$ cat src/rtl/gray_monitor_if.sv
// Signal bundle between the Gray-code counter stage and its sequence monitor.
// Directions are named from the monitor's side: i_* feed it, o_* are its results.
interface gray_monitor_if #(
  parameter int WRAP_W = 8
);
  logic [2:0]        i_gray;
  logic              i_ovf_in;
  logic              i_clr_err;
  logic [2:0]        o_bin;
  logic              o_step_pulse;
  logic [WRAP_W-1:0] o_wrap_count;
  logic              o_locked;
  logic              o_error;
  logic [1:0]        o_err_code;

  modport master (
    output i_gray, i_ovf_in, i_clr_err,
    input  o_bin, o_step_pulse, o_wrap_count, o_locked, o_error, o_err_code
  );

  modport slave (
    input  i_gray, i_ovf_in, i_clr_err,
    output o_bin, o_step_pulse, o_wrap_count, o_locked, o_error, o_err_code
  );
endinterface

$ cat src/rtl/gray_monitor.sv
// Checks a 3-bit Gray counter stream: hold or +1 per cycle, first wrap aligned with overflow.
// One-cycle latency from sample to Bin/flags; first violation is latched until ClrErr.
module gray_monitor #(
  parameter int WRAP_W = 8
) (
  input  logic           i_clk,
  input  logic           i_reset,
  gray_monitor_if.slave  mon
);

  typedef enum logic [1:0] {
    ST_INIT   = 2'd0,
    ST_TRACK  = 2'd1,
    ST_RESYNC = 2'd2,
    ST_ERROR  = 2'd3
  } state_t;

  localparam logic [1:0] CODE_NONE = 2'b00;
  localparam logic [1:0] CODE_JUMP = 2'b01;
  localparam logic [1:0] CODE_OVF  = 2'b10;
  localparam logic [1:0] CODE_BAD  = 2'b11;

  state_t            r_state;
  logic [2:0]        r_bin;       // doubles as the previous-sample reference
  logic              r_prev_ovf;
  logic              r_step;
  logic [WRAP_W-1:0] r_wrap_cnt;
  logic              r_locked;
  logic              r_error;
  logic [1:0]        r_err_code;

  state_t            w_next_state;
  logic [2:0]        w_n;
  logic [2:0]        w_inc;
  logic              w_wrap;
  logic              w_ovf_bad;
  logic              w_step;
  logic [WRAP_W-1:0] w_wrap_cnt;
  logic              w_error;
  logic [1:0]        w_err_code;

  assign w_n    = {mon.i_gray[2],
                   mon.i_gray[2] ^ mon.i_gray[1],
                   mon.i_gray[2] ^ mon.i_gray[1] ^ mon.i_gray[0]};
  assign w_inc  = r_bin + 3'd1;
  assign w_wrap = (r_bin == 3'd7) && (w_n == 3'd0);

  // Overflow must rise exactly on the first wrap and never fall afterwards.
  assign w_ovf_bad = (!r_prev_ovf &&  mon.i_ovf_in && !w_wrap) ||
                     ( w_wrap && !r_prev_ovf && !mon.i_ovf_in) ||
                     ( r_prev_ovf && !mon.i_ovf_in);

  always_comb begin
    w_next_state = r_state;
    w_step       = 1'b0;
    w_wrap_cnt   = r_wrap_cnt;
    w_error      = r_error;
    w_err_code   = r_err_code;
    case (r_state)
      ST_INIT: begin
        if ((w_n == 3'd0) && !mon.i_ovf_in) begin
          w_next_state = ST_TRACK;
        end else begin
          w_next_state = ST_ERROR;
          w_error      = 1'b1;
          w_err_code   = CODE_BAD;
        end
      end
      ST_RESYNC: begin
        w_next_state = ST_TRACK;
      end
      ST_TRACK: begin
        if ((w_n != r_bin) && (w_n != w_inc)) begin
          w_next_state = ST_ERROR;
          w_error      = 1'b1;
          w_err_code   = CODE_JUMP;
        end else if (w_ovf_bad) begin
          w_next_state = ST_ERROR;
          w_error      = 1'b1;
          w_err_code   = CODE_OVF;
        end else if (w_n == w_inc) begin
          w_step = 1'b1;
          if (w_wrap && (r_wrap_cnt != {WRAP_W{1'b1}})) begin
            w_wrap_cnt = r_wrap_cnt + 1'b1;
          end
        end
      end
      ST_ERROR: begin
        if (mon.i_clr_err) begin
          w_next_state = ST_RESYNC;
          w_error      = 1'b0;
          w_err_code   = CODE_NONE;
        end
      end
      default: begin
        w_next_state = ST_INIT;
      end
    endcase
  end

  always_ff @(posedge i_clk) begin
    if (i_reset) begin
      r_state    <= ST_INIT;
      r_bin      <= 3'd0;
      r_prev_ovf <= 1'b0;
      r_step     <= 1'b0;
      r_wrap_cnt <= '0;
      r_locked   <= 1'b0;
      r_error    <= 1'b0;
      r_err_code <= CODE_NONE;
    end else begin
      r_state    <= w_next_state;
      r_bin      <= w_n;
      r_prev_ovf <= mon.i_ovf_in;
      r_step     <= w_step;
      r_wrap_cnt <= w_wrap_cnt;
      r_locked   <= (w_next_state == ST_TRACK);
      r_error    <= w_error;
      r_err_code <= w_err_code;
    end
  end

  assign mon.o_bin        = r_bin;
  assign mon.o_step_pulse = r_step;
  assign mon.o_wrap_count = r_wrap_cnt;
  assign mon.o_locked     = r_locked;
  assign mon.o_error      = r_error;
  assign mon.o_err_code   = r_err_code;

endmodule

$ cat src/flat_wrapper.sv
// flat-port wrapper written by rule: the top's interface ports become plain ports
module gray_monitor_flat 
#(
  parameter int WRAP_W = 8
)
  (i_clk, i_reset, mon_i_gray, mon_i_ovf_in, mon_i_clr_err, mon_o_bin, mon_o_step_pulse, mon_o_wrap_count, mon_o_locked, mon_o_error, mon_o_err_code);
  gray_monitor_if #(.WRAP_W(WRAP_W)) mon_i ();
  input  logic i_clk;
  input  logic i_reset;
  input wire logic [$bits(mon_i.i_gray)-1:0] mon_i_gray;
  input wire logic [$bits(mon_i.i_ovf_in)-1:0] mon_i_ovf_in;
  input wire logic [$bits(mon_i.i_clr_err)-1:0] mon_i_clr_err;
  output wire logic [$bits(mon_i.o_bin)-1:0] mon_o_bin;
  output wire logic [$bits(mon_i.o_step_pulse)-1:0] mon_o_step_pulse;
  output wire logic [$bits(mon_i.o_wrap_count)-1:0] mon_o_wrap_count;
  output wire logic [$bits(mon_i.o_locked)-1:0] mon_o_locked;
  output wire logic [$bits(mon_i.o_error)-1:0] mon_o_error;
  output wire logic [$bits(mon_i.o_err_code)-1:0] mon_o_err_code;
  assign mon_i.i_gray = mon_i_gray;
  assign mon_i.i_ovf_in = mon_i_ovf_in;
  assign mon_i.i_clr_err = mon_i_clr_err;
  assign mon_o_bin = mon_i.o_bin;
  assign mon_o_step_pulse = mon_i.o_step_pulse;
  assign mon_o_wrap_count = mon_i.o_wrap_count;
  assign mon_o_locked = mon_i.o_locked;
  assign mon_o_error = mon_i.o_error;
  assign mon_o_err_code = mon_i.o_err_code;
  gray_monitor #(.WRAP_W(WRAP_W)) u_core (.i_clk(i_clk), .i_reset(i_reset), .mon(mon_i));
endmodule
$ cat config.mk
export PLATFORM = asap7
export DESIGN_NAME = gray_monitor_flat
export DESIGN_NICKNAME = d
export VERILOG_FILES = /design/src/rtl/gray_monitor_if.sv /design/src/rtl/gray_monitor.sv /design/src/flat_wrapper.sv
export SDC_FILE = /design/constraint.sdc
export NUM_CORES = 1
export LEC_CHECK = 0
export BUFFER_PORTS_ARGS = -buffer_cell BUFx4_ASAP7_75t_R
export CORE_MARGIN = 0.75
export CORE_UTILIZATION = 35
export CORNER = BC
export DETAILED_ROUTE_END_ITERATION = 6
export SLEW_MARGIN = 20
export SYNTH_ARGS = -nofsm -noshare
export SYNTH_HDL_FRONTEND = slang
export SYNTH_SLANG_ARGS = --single-unit
export TNS_END_PERCENT = 5
$ cat constraint.sdc
# times in ps, capacitances in fF
create_clock -name i_clk -period 310 [get_ports i_clk]
set_clock_uncertainty 20 [all_clocks]
set_input_delay 15.5 -clock i_clk [delete_from_list [all_inputs] [get_ports i_clk]]
set_output_delay 15.5 -clock i_clk [all_outputs]
set_load 1 [all_outputs]
# == Word level (Yosys, flattened, before mapping) ==
# Cells that the tools add are included.
# classes
n_reduce_logical,20
n_eq_ne,12
n_mux,16
bitwise_logic,5
n_addsub,2
# op_table
cell,count
$mux W2,8
$logic_and A1 B1 Y1,9
$add A8 B1 Y8 const B,1
$ne A8 B8 Y1 const B,1
$pmux W2 S4,1
$ne A3 B3 Y1,2
$pmux W2 S3,1
$mux W1,5
$reduce_and A5 Y1,1
$eq A2 B1 Y1 const B,2
$eq A2 B2 Y1 const B,2
$ne A2 B2 Y1 const B,2
$reduce_and A4 Y1,1
$reduce_or A4 Y1,1
$add A3 B1 Y3 const B,1
$eq A3 B3 Y1,1
$eq A3 B3 Y1 const B,1
$logic_not A1 Y1,3
$logic_not A3 Y1,1
$ne A3 B1 Y1 const B,1
$not A1 Y1,3
$pmux W1 S3,1
$reduce_bool A3 Y1,1
$logic_not A2 Y1,1
2 further kinds,4
# totals
ff_bits,19
input_bits,7
output_inout_bits,16
word_cells,63

# == Logic depth before layout (Yosys ltp) ==
# Gate-level depths: netlist (run 1).
# logic_depth
ltp_word,12
depth_mapped,8
ltp_nobuf,6

# == Worst setup path before layout (run 1) ==
# OpenSTA, ideal clock, no wires.
# synth_timing
path_type,flip-flop to flip-flop
start,"register u_core.r_bin[1], in the netlist u_core.mon.o_bin[1]"
end,"register u_core.r_wrap_cnt[1], in the netlist u_core.mon.o_wrap_count[1]"
path_buffers,2
setup_time_ps,15.0
arrival_ps,193.8
slack_ps,81.2
synth_period_minus_slack_ps,228.8
path_stages_with_launch,9
cell_sequence,DFFHQNx1 -> BUFx6f -> XNOR2x1 -> OR3x1 -> NAND2x1 -> AO221x1 -> BUFx4f -> AND5x1 -> AO21x2
# synth_between
elab_chain_len,8
word_cells_on_any_way,17
classes_between,add/sub (1); eq/ne (4); bitwise (2); reduce/logical (10)
# synth_rtl
item,line,source
from (decl),gray_monitor.sv:24,logic [2:0] r_bin;
from (signal assigned),gray_monitor.sv:113,r_bin <= w_n;
branches (longest 7 deep; another with $add A3 B1 Y3),--,
$reduce_and A5 Y1 (no source line) (*),--,
to (signal assigned),gray_monitor.sv:116,r_wrap_cnt <= w_wrap_cnt;
to (decl),gray_monitor.sv:27,logic [WRAP_W-1:0] r_wrap_cnt;
# Every way passes the cells marked *.
# A chain may end at the register's enable or synchronous reset.

# == Final worst setup path (run 1) ==
# layout_timing
start,"register u_core.r_bin[1], in the netlist u_core.mon.o_bin[1]"
end,"register u_core.r_err_code[0], in the netlist u_core.mon.o_err_code[0]"
# layout_between
elab_chain_len,8
word_cells_on_any_way,16
classes_between,add/sub (1); eq/ne (4); mux (2); reduce/logical (9)
# layout_rtl
item,line,source
branches (longest 8 deep; another with $add A3 B1 Y3),--,
to (signal assigned),gray_monitor.sv:119,r_err_code <= w_err_code;
to (decl),gray_monitor.sv:30,logic [1:0] r_err_code;
# Parallel ways; which one is timed is not known.

==> impl_results.md, run 1 <==
* CTS clk-pin slew, worst paths at 24 ps
* IO buf count at 22
* FF-to-FF End: u_core.mon.o_err_code[0]
* Setup TNS at 0 ps
* Clock Latency Late Sink at about 34 ps
* Run status: completed
* Via count at 1295
* WP data arrival at 264 ps
* CTS resizes at 0
* Leakage power at 12.50 nW
* H-tree Lvls at 1
* Critical path fanouts, max at 11
* Worst hold path type: input port to flip-flop
* Cell depth of the worst flop-to-flop path at 6
* DP HPWL at 246.6 um
* CP Launch Type: flip-flop
* Post-Place Cell Area at 20.76 sq um
* Syn-to-layout area delta at 21.47%
* Cell taking the most area after synthesis: DFFHQNx1
* Yosys cell types at 35
* Avg Cell Area, Syn at 0.1254 sq um
* Residual DRC at 0
* Die area at around 75 sq um
* First DRT Iteration DRCs at 31
* Post-synth top cells: 24 x INVx1, 19 x DFFHQNx1, 10 x AND2x2
* Via density at 5.833
* Finish-stage setup viols at 0
* Nets at roughly 180
* Top Ports at 23
* Class of the most critical setup path: flip-flop to flip-flop
* Hold Slack at 0.7130 ps
* FP Rows at 26
* GRT Overall Usage at 0.05477
* Filler cells at approximately 270
* Worst Path Required at 317 ps
* Setup crit end: u_core.mon.o_err_code[0]
* Routability cong. at 0.4907
* Initial core utilization at 0.3584
* Peak supply drop at 1.773 mV
* Overflow after GRT at 0
* Vias in the first global route at 1270
* Clock buffer count from CTS at 3
* Place WS at 50.32 ps
* Worst-Margin Slew at 73.27 ps
* Cell count after synthesis at 143
* Final instance area at 21.78 sq um
* Flops & latches, synth at 19
* R2R Setup Slk at 53 ps
* Post-CTS setup buffers at 0
* Tmin final at about 260 ps
* Synth area leaders: DFFHQNx1 31%, AO31x2 6.5%, INVx1 5.9%
* Core Footprint at 50.04 sq um
* Clock Sinks at 19
* Area share of the largest cell type after synthesis at 0.3089
* Width of the die at 8.658 um
* Syn_nets at 150
* Hold_buf cts at 10
* CP startpoint: u_core.mon.o_bin[1]
* Final period util at 0.8284
* ANT nets after route at 0
* Synth warn at 1
* Antenna diode count at 0
* Critical R2R Launch: u_core.mon.o_bin[1]
* Layout cell share with drive strength beyond 1 at 0.4118
* Die height at 8.658 um
* Drt first pass iters at 2
* Root Driver: BUFx2
* Cell area after synthesis at 17.93 sq um
* Total Wirelength at 316 um
* Most numerous cell in the Yosys netlist: INVx1
* Hold Fails Final Rpt at 0
* Slew HR at 0.7710
* Fmax achieved at approximately 4000 MHz
* Power per standard cell area at 9171 nW/um^2
* Slew Viols, Final at 0
* Ys async rst share at 0
* Crit. End Element: flip-flop
* Largest net degree at the start of global routing at 14
* Wire per inst at 1.423 um
* CTS tree: built
* Seq/Total Area, Yosys at 0.3089
* Total of max-cap violations at 0
* Final WS setup at 53.19 ps
* Top FF cell, synth: DFFHQNx1
* Buffer depth of the longest clock path at 2
* First-pass GRT wire length at 536 um
* RSZ-0062 raised after global routing: no
## final cells by class
| class | count | area (sq um) | area share |
|---|---|---|---|
| multi-input combinational | 90 | 10.34 | 0.4746 |
| inverter | 25 | 1.123 | 0.05154 |
| timing repair buffer | 32 | 2.974 | 0.1365 |
| tap | 52 | 1.516 | 0.06961 |
| sequential | 19 | 5.540 | 0.2544 |
| clock buffer | 4 | 0.2916 | 0.01339 |
## cells in the final DEF (no fill, tap or decap), drive strengths merged, types with 2 or more instances in the layout
cell	count
AOI21	4
DFFHQN	19
OR5	2
NAND2	4
OR3	9
AND3	6
INV	25
NOR2	10
AO31	5
AO21	6
OR4	4
OA21	4
OA211	7
AO221	3
AND2	10
BUF	36
OAI21	2
AO22	2
XNOR2	4
## layer usage
layer,up-vias,GRT usage,wire [um]
M3,58,0.1126,162
M5,0,0.01661,9
M2,676,0.1149,124
M6,0,0,0
M4,17,0.02016,20
M7,-,0,0
M1,544,-,-
## flip-flops by register name, summed over array words and instances, names as in the netlist
signal and flops:
u_core.mon.o_error 1, u_core.mon.o_bin 3, u_core.mon.o_err_code 2, u_core.r_prev_ovf 1, u_core.mon.o_wrap_count 8, u_core.mon.o_step_pulse 1
u_core.r_state 2, u_core.mon.o_locked 1
## worst max-delay path: stages (launching register included)
cell      delay, ps
DFFHQNx1         59
XNOR2x1          25
OR3x1            25
NAND2x1          13
AO221x1          52
AO211x2          35
OA211x2          19
## kinds of logic (layout without fill, tap and decap cells)
| logic type | after synthesis | in the layout | share of synthesized area |
|---|---|---|---|
| xor+xnor | 4 | 4 | 0.03659 |
| simple gates | 50 | 50 | 0.2642 |
| flops | 19 | 19 | 0.3089 |
| buf+inv | 34 | 61 | 0.1146 |
| compound gates | 36 | 36 | 0.2756 |
## per-stage QoR
step / instances / utilization / power [W]
floorplan: 143 / - / 0.0001467
global placement: 208 / 0.4149 / 0.0001545
finish: 222 / 0.4353 / 0.0001998
detailed placement: 208 / 0.4149 / 0.0001550
CTS: 222 / 0.4353 / 0.0002018
global route: 222 / 0.4353 / 0.0002077
## power breakdown
group          switching (W)  total (W)  internal (W)
logic              0.0000248  0.0000525     0.0000277
registers         0.00000469   0.000102     0.0000969
clock network      0.0000284  0.0000456     0.0000173
total              0.0000579   0.000200      0.000142
## worst min path at each step
stage	start	to	slack, ps	cells after the start
finish	mon_i_clr_err	u_core.r_state[0]	0.7	4
global route	mon_i_clr_err	u_core.r_state[0]	0.9	4
CTS	mon_i_clr_err	u_core.r_state[0]	0.5	4
detailed placement	i_reset	u_core.mon.o_wrap_count[7]	14	2
global placement	i_reset	u_core.mon.o_wrap_count[7]	14	2
floorplan	mon_i_ovf_in	u_core.r_prev_ovf	-2	1
Note: power is estimated with default switching activity, not from simulation.
==> inputs of run 2 (changes only) <==
ABC_AREA = 1   (was unset)
clock period = 220 ps   (was 310 ps; I/O delays follow)
==> impl_results.md, run 2 <==
* Buffer depth of the longest clock path at 2
* Hold Fails Final Rpt at 0
* Post-Place Cell Area at 24.41 sq um
* Antenna diode count at 0
* Flops & latches, synth at 19
* Top FF cell, synth: DFFHQNx1
* Overflow after GRT at 0
* Wire per inst at approximately 1.2 um
* Die height at 8.727 um
* FF-to-FF End: u_core.mon.o_wrap_count[0]
* Commonest non-fill, non-tap cell in the layout: BUFx3
* Vias in the first global route at 1326
* Synth area leaders: DFFHQNx1 30%, OAI21x1 11%, XOR2x2 11%
* Max FFs per register at 8
* Die area at ~76 sq um
* Slew HR at 0.8718
* WHS Path Cells at 4
* Final period util at 1.024
* Seq/Total Area, Yosys at 0.3030
* GRT Overall Usage at 0.05486
* Avg Cell Area, Syn at ~0.12 sq um
* Worst Hold End: u_core.mon.o_wrap_count[4]
* Cell area after synthesis at 18.28 sq um
* Worst hold path type: input port to flip-flop
* Yosys cell types at 21
* Clock buffer count from CTS at 3
* FP Rows at 26
* Most frequent cells in the layout: 29 x BUFx3, 25 x INVx1, 22 x BUFx4
* Clock Sinks at 19
* H-tree Lvls at 1
* Cell taking the most area after synthesis: DFFHQNx1
* CP Launch Type: flip-flop
* Power Total at 0.0003311 W
* Drt first pass iters at 2
* Final instance area at 26.10 sq um
* Area share of the largest cell type after synthesis at 0.3030
* CTS clk-pin slew, worst paths at around 26 ps
* Total of max-cap violations at 0
* RSZ-0062 raised after global routing: yes
* Power per standard cell area at 12690 nW/um^2
* Class of the most critical setup path: flip-flop to flip-flop
* IO buf count at 22
* Total Wirelength at 312 um
* Failing checks: setup timing
* Core Footprint at roughly 50 sq um
* Syn-to-layout area delta at 42.75%
* Routability cong. at between 0.5 and 0.6
* Worst-Margin Slew at 41.04 ps
* Initial core utilization at 0.3626
* Most numerous cell in the Yosys netlist: INVx1
* Layout cell share with drive strength beyond 1 at 0.4626
* Tmin final at 225.3 ps
* CTS tree: built
* First-pass GRT wire length at about 550 um
* Largest net degree at the start of global routing at 18
* Root Driver: BUFx2
* Critical R2R Launch: u_core.mon.o_bin[1]
* Ys async rst share at 0
* Worst Path Required at ~230 ps
* Cell count after synthesis at 149
* Via density at a little over 5
* Nets at 222
* Peak supply drop at roughly 3 mV
* Syn_nets at 156
* Synth warn at 1
* Worst hold start: i_reset
* M2 wire length at 133 um
* Leakage power at 17.50 nW
* Via count at approximately 1300
* Crit. End Element: flip-flop
* M3 wire length at 155 um
* DP HPWL at 251.9 um
* Finish-stage setup viols at 12
* First DRT Iteration DRCs at 4
* WL M4 at 13 um
* ANT nets after route at 0
* Width of the die at 8.727 um
* WP data arrival at between 200 and 250 ps
* Top Ports at 23
* Critical path fanouts, max at 3
* Slew Viols, Final at 0
* Run status: finished with violations
* Cell depth of the worst flop-to-flop path at 13
* Final WS setup at -5.284 ps
* Fmax achieved at 4439 MHz
* R2R Setup Slk at -5 ps
* Clock Latency Late Sink at 34 ps
* Residual DRC at 0
* Post-synth top cells: 28 x INVx1, 19 x DFFHQNx1, 17 x NAND2x1, 17 x OAI21x1, 16 x AOI21x1
## run 2: cell count changes in the layout (fill, tap and decap cells not counted), moves of 7 or more
cell and change:
AOI21x1 +12, OA211x2 -7, AND2x2 -9, OR3x1 -9, NAND2x1 +12, OAI21x1 +15
BUFx3 +29, XOR2x2 +12
## run 2: what timing repair did
item                                    CTS  global route
hold buffers                              8             0
pin swaps                                 7            16
setup buffers                             0             7
resized for setup                         4             3
endpoints found under the setup margin   12            13
hold endpoints to repair                 19             0
## run 2: how the worst max path moves through the flow
stage	startpoint	end	slack (ps)	cells after the start
6_report	u_core.mon.o_bin[1]	u_core.mon.o_wrap_count[0]	-5	13
5_1_grt	u_core.mon.o_bin[1]	u_core.mon.o_wrap_count[1]	-13	13
4_1_cts	u_core.mon.o_bin[1]	u_core.mon.o_wrap_count[0]	-6	12
3_5_place_dp	u_core.mon.o_bin[1]	u_core.mon.o_wrap_count[0]	-12	12
3_3_place_gp	u_core.mon.o_bin[1]	u_core.mon.o_wrap_count[0]	-9	10
2_1_floorplan	u_core.mon.o_bin[0]	u_core.mon.o_wrap_count[0]	-29	12
## run 2: cell type report
type	count	area [sq um]
sequential	19	5.540
fill	267	24.32
timing repair buffer	64	6.094
inverter	31	1.487
multi-input combinational	96	11.17
clock buffer	4	0.2916
tap	52	1.516
## run 2: metrics by stage
stage / util / hold WS [ps] / TNS (ps) / cells / worst slack [ps]
4_1_cts: 0.5026 / 0.8510 / -20.36 / 259 / -6.265
3_3_place_gp: 0.4841 / 16.03 / -53.31 / 247 / -9.296
5_1_grt: 0.5176 / 1.410 / -153.9 / 266 / -13.08
3_5_place_dp: 0.4841 / 16.30 / -88.89 / 247 / -11.81
6_report: 0.5176 / 1.170 / -44.80 / 266 / -5.284
2_1_floorplan: - / -6.868 / -168.8 / 149 / -29.21
## run 2: where the power goes
group / total (W) / internal, W / switching (W)
Clock: 0.0000672 / 0.0000244 / 0.0000428
Combinational: 0.000121 / 0.0000601 / 0.0000613
Sequential: 0.000142 / 0.000137 / 0.00000500
Total: 0.000331 / 0.000222 / 0.000109
## run 2: kinds of logic after synthesis
| kind of cell | share of synthesized area |
|---|---|
| and+or+nand+nor | 0.2671 |
| AOI/OAI and AO/OA | 0.2249 |
| buffers and inverters | 0.09011 |
| DFF | 0.3030 |
| xor gates and xnor gates | 0.1148 |
## run 2: routing by layer
metal / track usage / up-vias / share of wire
M7: 0 / - / 0
M6: 0 / 0 / 0
M5: 0.02029 / 0 / 0.029
M4: 0.01127 / 15 / 0.042
M3: 0.1127 / 40 / 0.50
M2: 0.1205 / 706 / 0.43
M1: - / 584 / -
## run 2: critical path, stage by stage, from the launching register on
cell      delay (ps)
DFFHQNx1          46
INVx2             12
NAND2x2            7
OR2x2             19
NOR2x2             9
INVx2              8
NAND2x2           11
AND2x4            15
NOR2x2            10
NAND2x2           14
NOR2x2            13
BUFx3             16
OAI21x1           13
NOR2x2             8
==> inputs of run 3 (changes only) <==
ABC_AREA = unset   (was 1)
CORE_UTILIZATION = 51   (was 35)
PLACE_DENSITY = 0.77   (was unset)
==> impl_results.md, run 3 (same netlist as run 1, synthesis figures left out) <==
* Run status: finished with violations
* Antenna diode count at 0
* First DRT Iteration DRCs at 25
* Nets at 197
* Hold Slack at 6.083 ps
* Filler cells at 177
* Overflow after GRT at 0
* Hold Fails Final Rpt at 0
* RSZ-0062 raised after global routing: yes
* Max FFs per register at 8
* Buffer depth of the longest clock path at 2
* DP HPWL at 254.3 um
* Finish-stage setup viols at 10
* ANT nets after route at 0
* GRT Overall Usage at 0.07797
* FP Rows at 21
* Crit. End Element: flip-flop
* Worst hold path type: input port to flip-flop
* Wire per inst at 1.424 um
* Routability cong. at ~0.48
* Most frequent cells in the layout: 24 x INVx1, 22 x BUFx4, 17 x DFFHQNx1
* WL M4 at 22 um
* WP data arrival at 236 ps
* Vias in the first global route at 1383
* Clock buffer count from CTS at 3
* Width of the die at 7.429 um
* Total of max-cap violations at 0
* Commonest non-fill, non-tap cell in the layout: INVx1
* Critical path fanouts, max at 4
* Final period util at 1.033
* Leakage power at 15.04 nW
* M2 wire length at between 100 and 150 um
* Via density at 6.126
* Core Footprint at between 30 and 40 sq um
* Class of the most critical setup path: flip-flop to flip-flop
* M3 wire length at 170 um
* Setup TNS at -38.98 ps
* H-tree Lvls at 1
* Peak supply drop at approximately 10 mV
* Die area at 55.19 sq um
* Largest net degree at the start of global routing at 14
* Slew Viols, Final at 0
* Worst Path Required at 229 ps
* Worst-Margin Slew at 62.58 ps
* Clock Latency Late Sink at 35 ps
* Top Ports at 23
* Root Driver: BUFx2
* First-pass GRT wire length at between 500 and 600 um
* Via count at 1415
* Total Wirelength at 329 um
* Syn-to-layout area delta at 32.20%
* CP Launch Type: flip-flop
* Tmin final at 227.3 ps
* CTS tree: built
* Residual DRC at 0
* Fmax achieved at 4400 MHz
* IO buf count at 22
* Die height at roughly 7.4 um
* Power per standard cell area at around 14000 nW/um^2
* Final WS setup at -7.264 ps
* Slew HR at 0.8044
* Failing checks: setup timing
* Layout cell share with drive strength beyond 1 at 0.4868
* CTS clk-pin slew, worst paths at approximately 24 ps
* Drt first pass iters at 4
* Clock Sinks at 19
* Initial core utilization at 0.5373
-- run 3: changes by cell type in the layout (fill, tap and decap cells not counted), sizes merged, moves of 7 or more --
cell,previous run,this run
AND2,3,10
NAND2,20,4
OR3,0,9
AOI21,16,4
OA211,0,7
BUF,68,55
OAI21,17,2
NOR2,18,10
XOR2,12,0
-- run 3: final cells by class --
| class | count | area (sq um) | area share |
|---|---|---|---|
| multi-input cells | 90 | 10.57 | 0.4459 |
| flip-flops and latches | 19 | 5.570 | 0.2349 |
| repair buffers | 51 | 4.768 | 0.2011 |
| well taps | 42 | 1.225 | 0.05166 |
| inverters | 25 | 1.123 | 0.04736 |
| clock buffers | 4 | 0.4520 | 0.01907 |
-- run 3: power breakdown --
| group | switching, W | internal [W] | leakage [nW] |
|---|---|---|---|
| Clock | 0.0000425 | 0.0000492 | 0.359 |
| Combinational | 0.0000406 | 0.0000493 | 11.5 |
| Sequential | 0.00000435 | 0.000137 | 3.15 |
| Total | 0.0000874 | 0.000235 | 15.0 |
-- run 3: metrics by stage --
stage                     total power [W]  instance area, sq um  setup WS (ps)  std cells  utilization
after floorplan                 0.0002075                 18.15         -1.926        143            -
after global placement          0.0002279                 22.15         -10.64        213       0.6636
after global routing            0.0003320                 23.71         -14.57        231       0.7104
after CTS                       0.0003231                 23.69         -9.357        231       0.7099
final                           0.0003227                 23.71         -7.264        231       0.7104
after detailed placement        0.0002288                 22.15         -13.16        213       0.6636
-- run 3: path summary, 6_finish.rpt --
kind | from | endpoint | slack (ps) | depth (start not counted)
max | u_core.mon.o_bin[1] | u_core.mon.o_wrap_count[6] | -7 | 6
min | mon_i_gray[0] | u_core.mon.o_bin[0] | 6 | 4
max reg2reg | u_core.mon.o_bin[1] | u_core.mon.o_wrap_count[6] | -7 | 6
min reg2reg | u_core.mon.o_wrap_count[7] | u_core.mon.o_wrap_count[7] | 26 | 1
-- run 3: worst max-delay path, stage by stage (launching register included) --
cell,delay (ps)
DFFHQNx2,52
BUFx6f,17
OR5x1,34
OR4x1,35
OR4x1,34
OAI21x1,10
AND3x1,18
-- run 3: layer usage --
metal / vias up / GRT usage / share of wire
M1: 581 / - / -
M2: 764 / 0.1705 / 0.40
M3: 60 / 0.1670 / 0.52
M4: 10 / 0.02645 / 0.067
M5: 0 / 0.01232 / 0.015
M6: 0 / 0 / 0
M7: - / 0 / 0
-- run 3: timing repair --
item / in CTS / in global routing
hold buffers: 13 / 0
setup buffers: 1 / 0
hold endpoints to repair: 10 / 0
setup endpoints to repair: 10 / 14
resized for setup: 1 / 1
pin swaps: 9 / 7
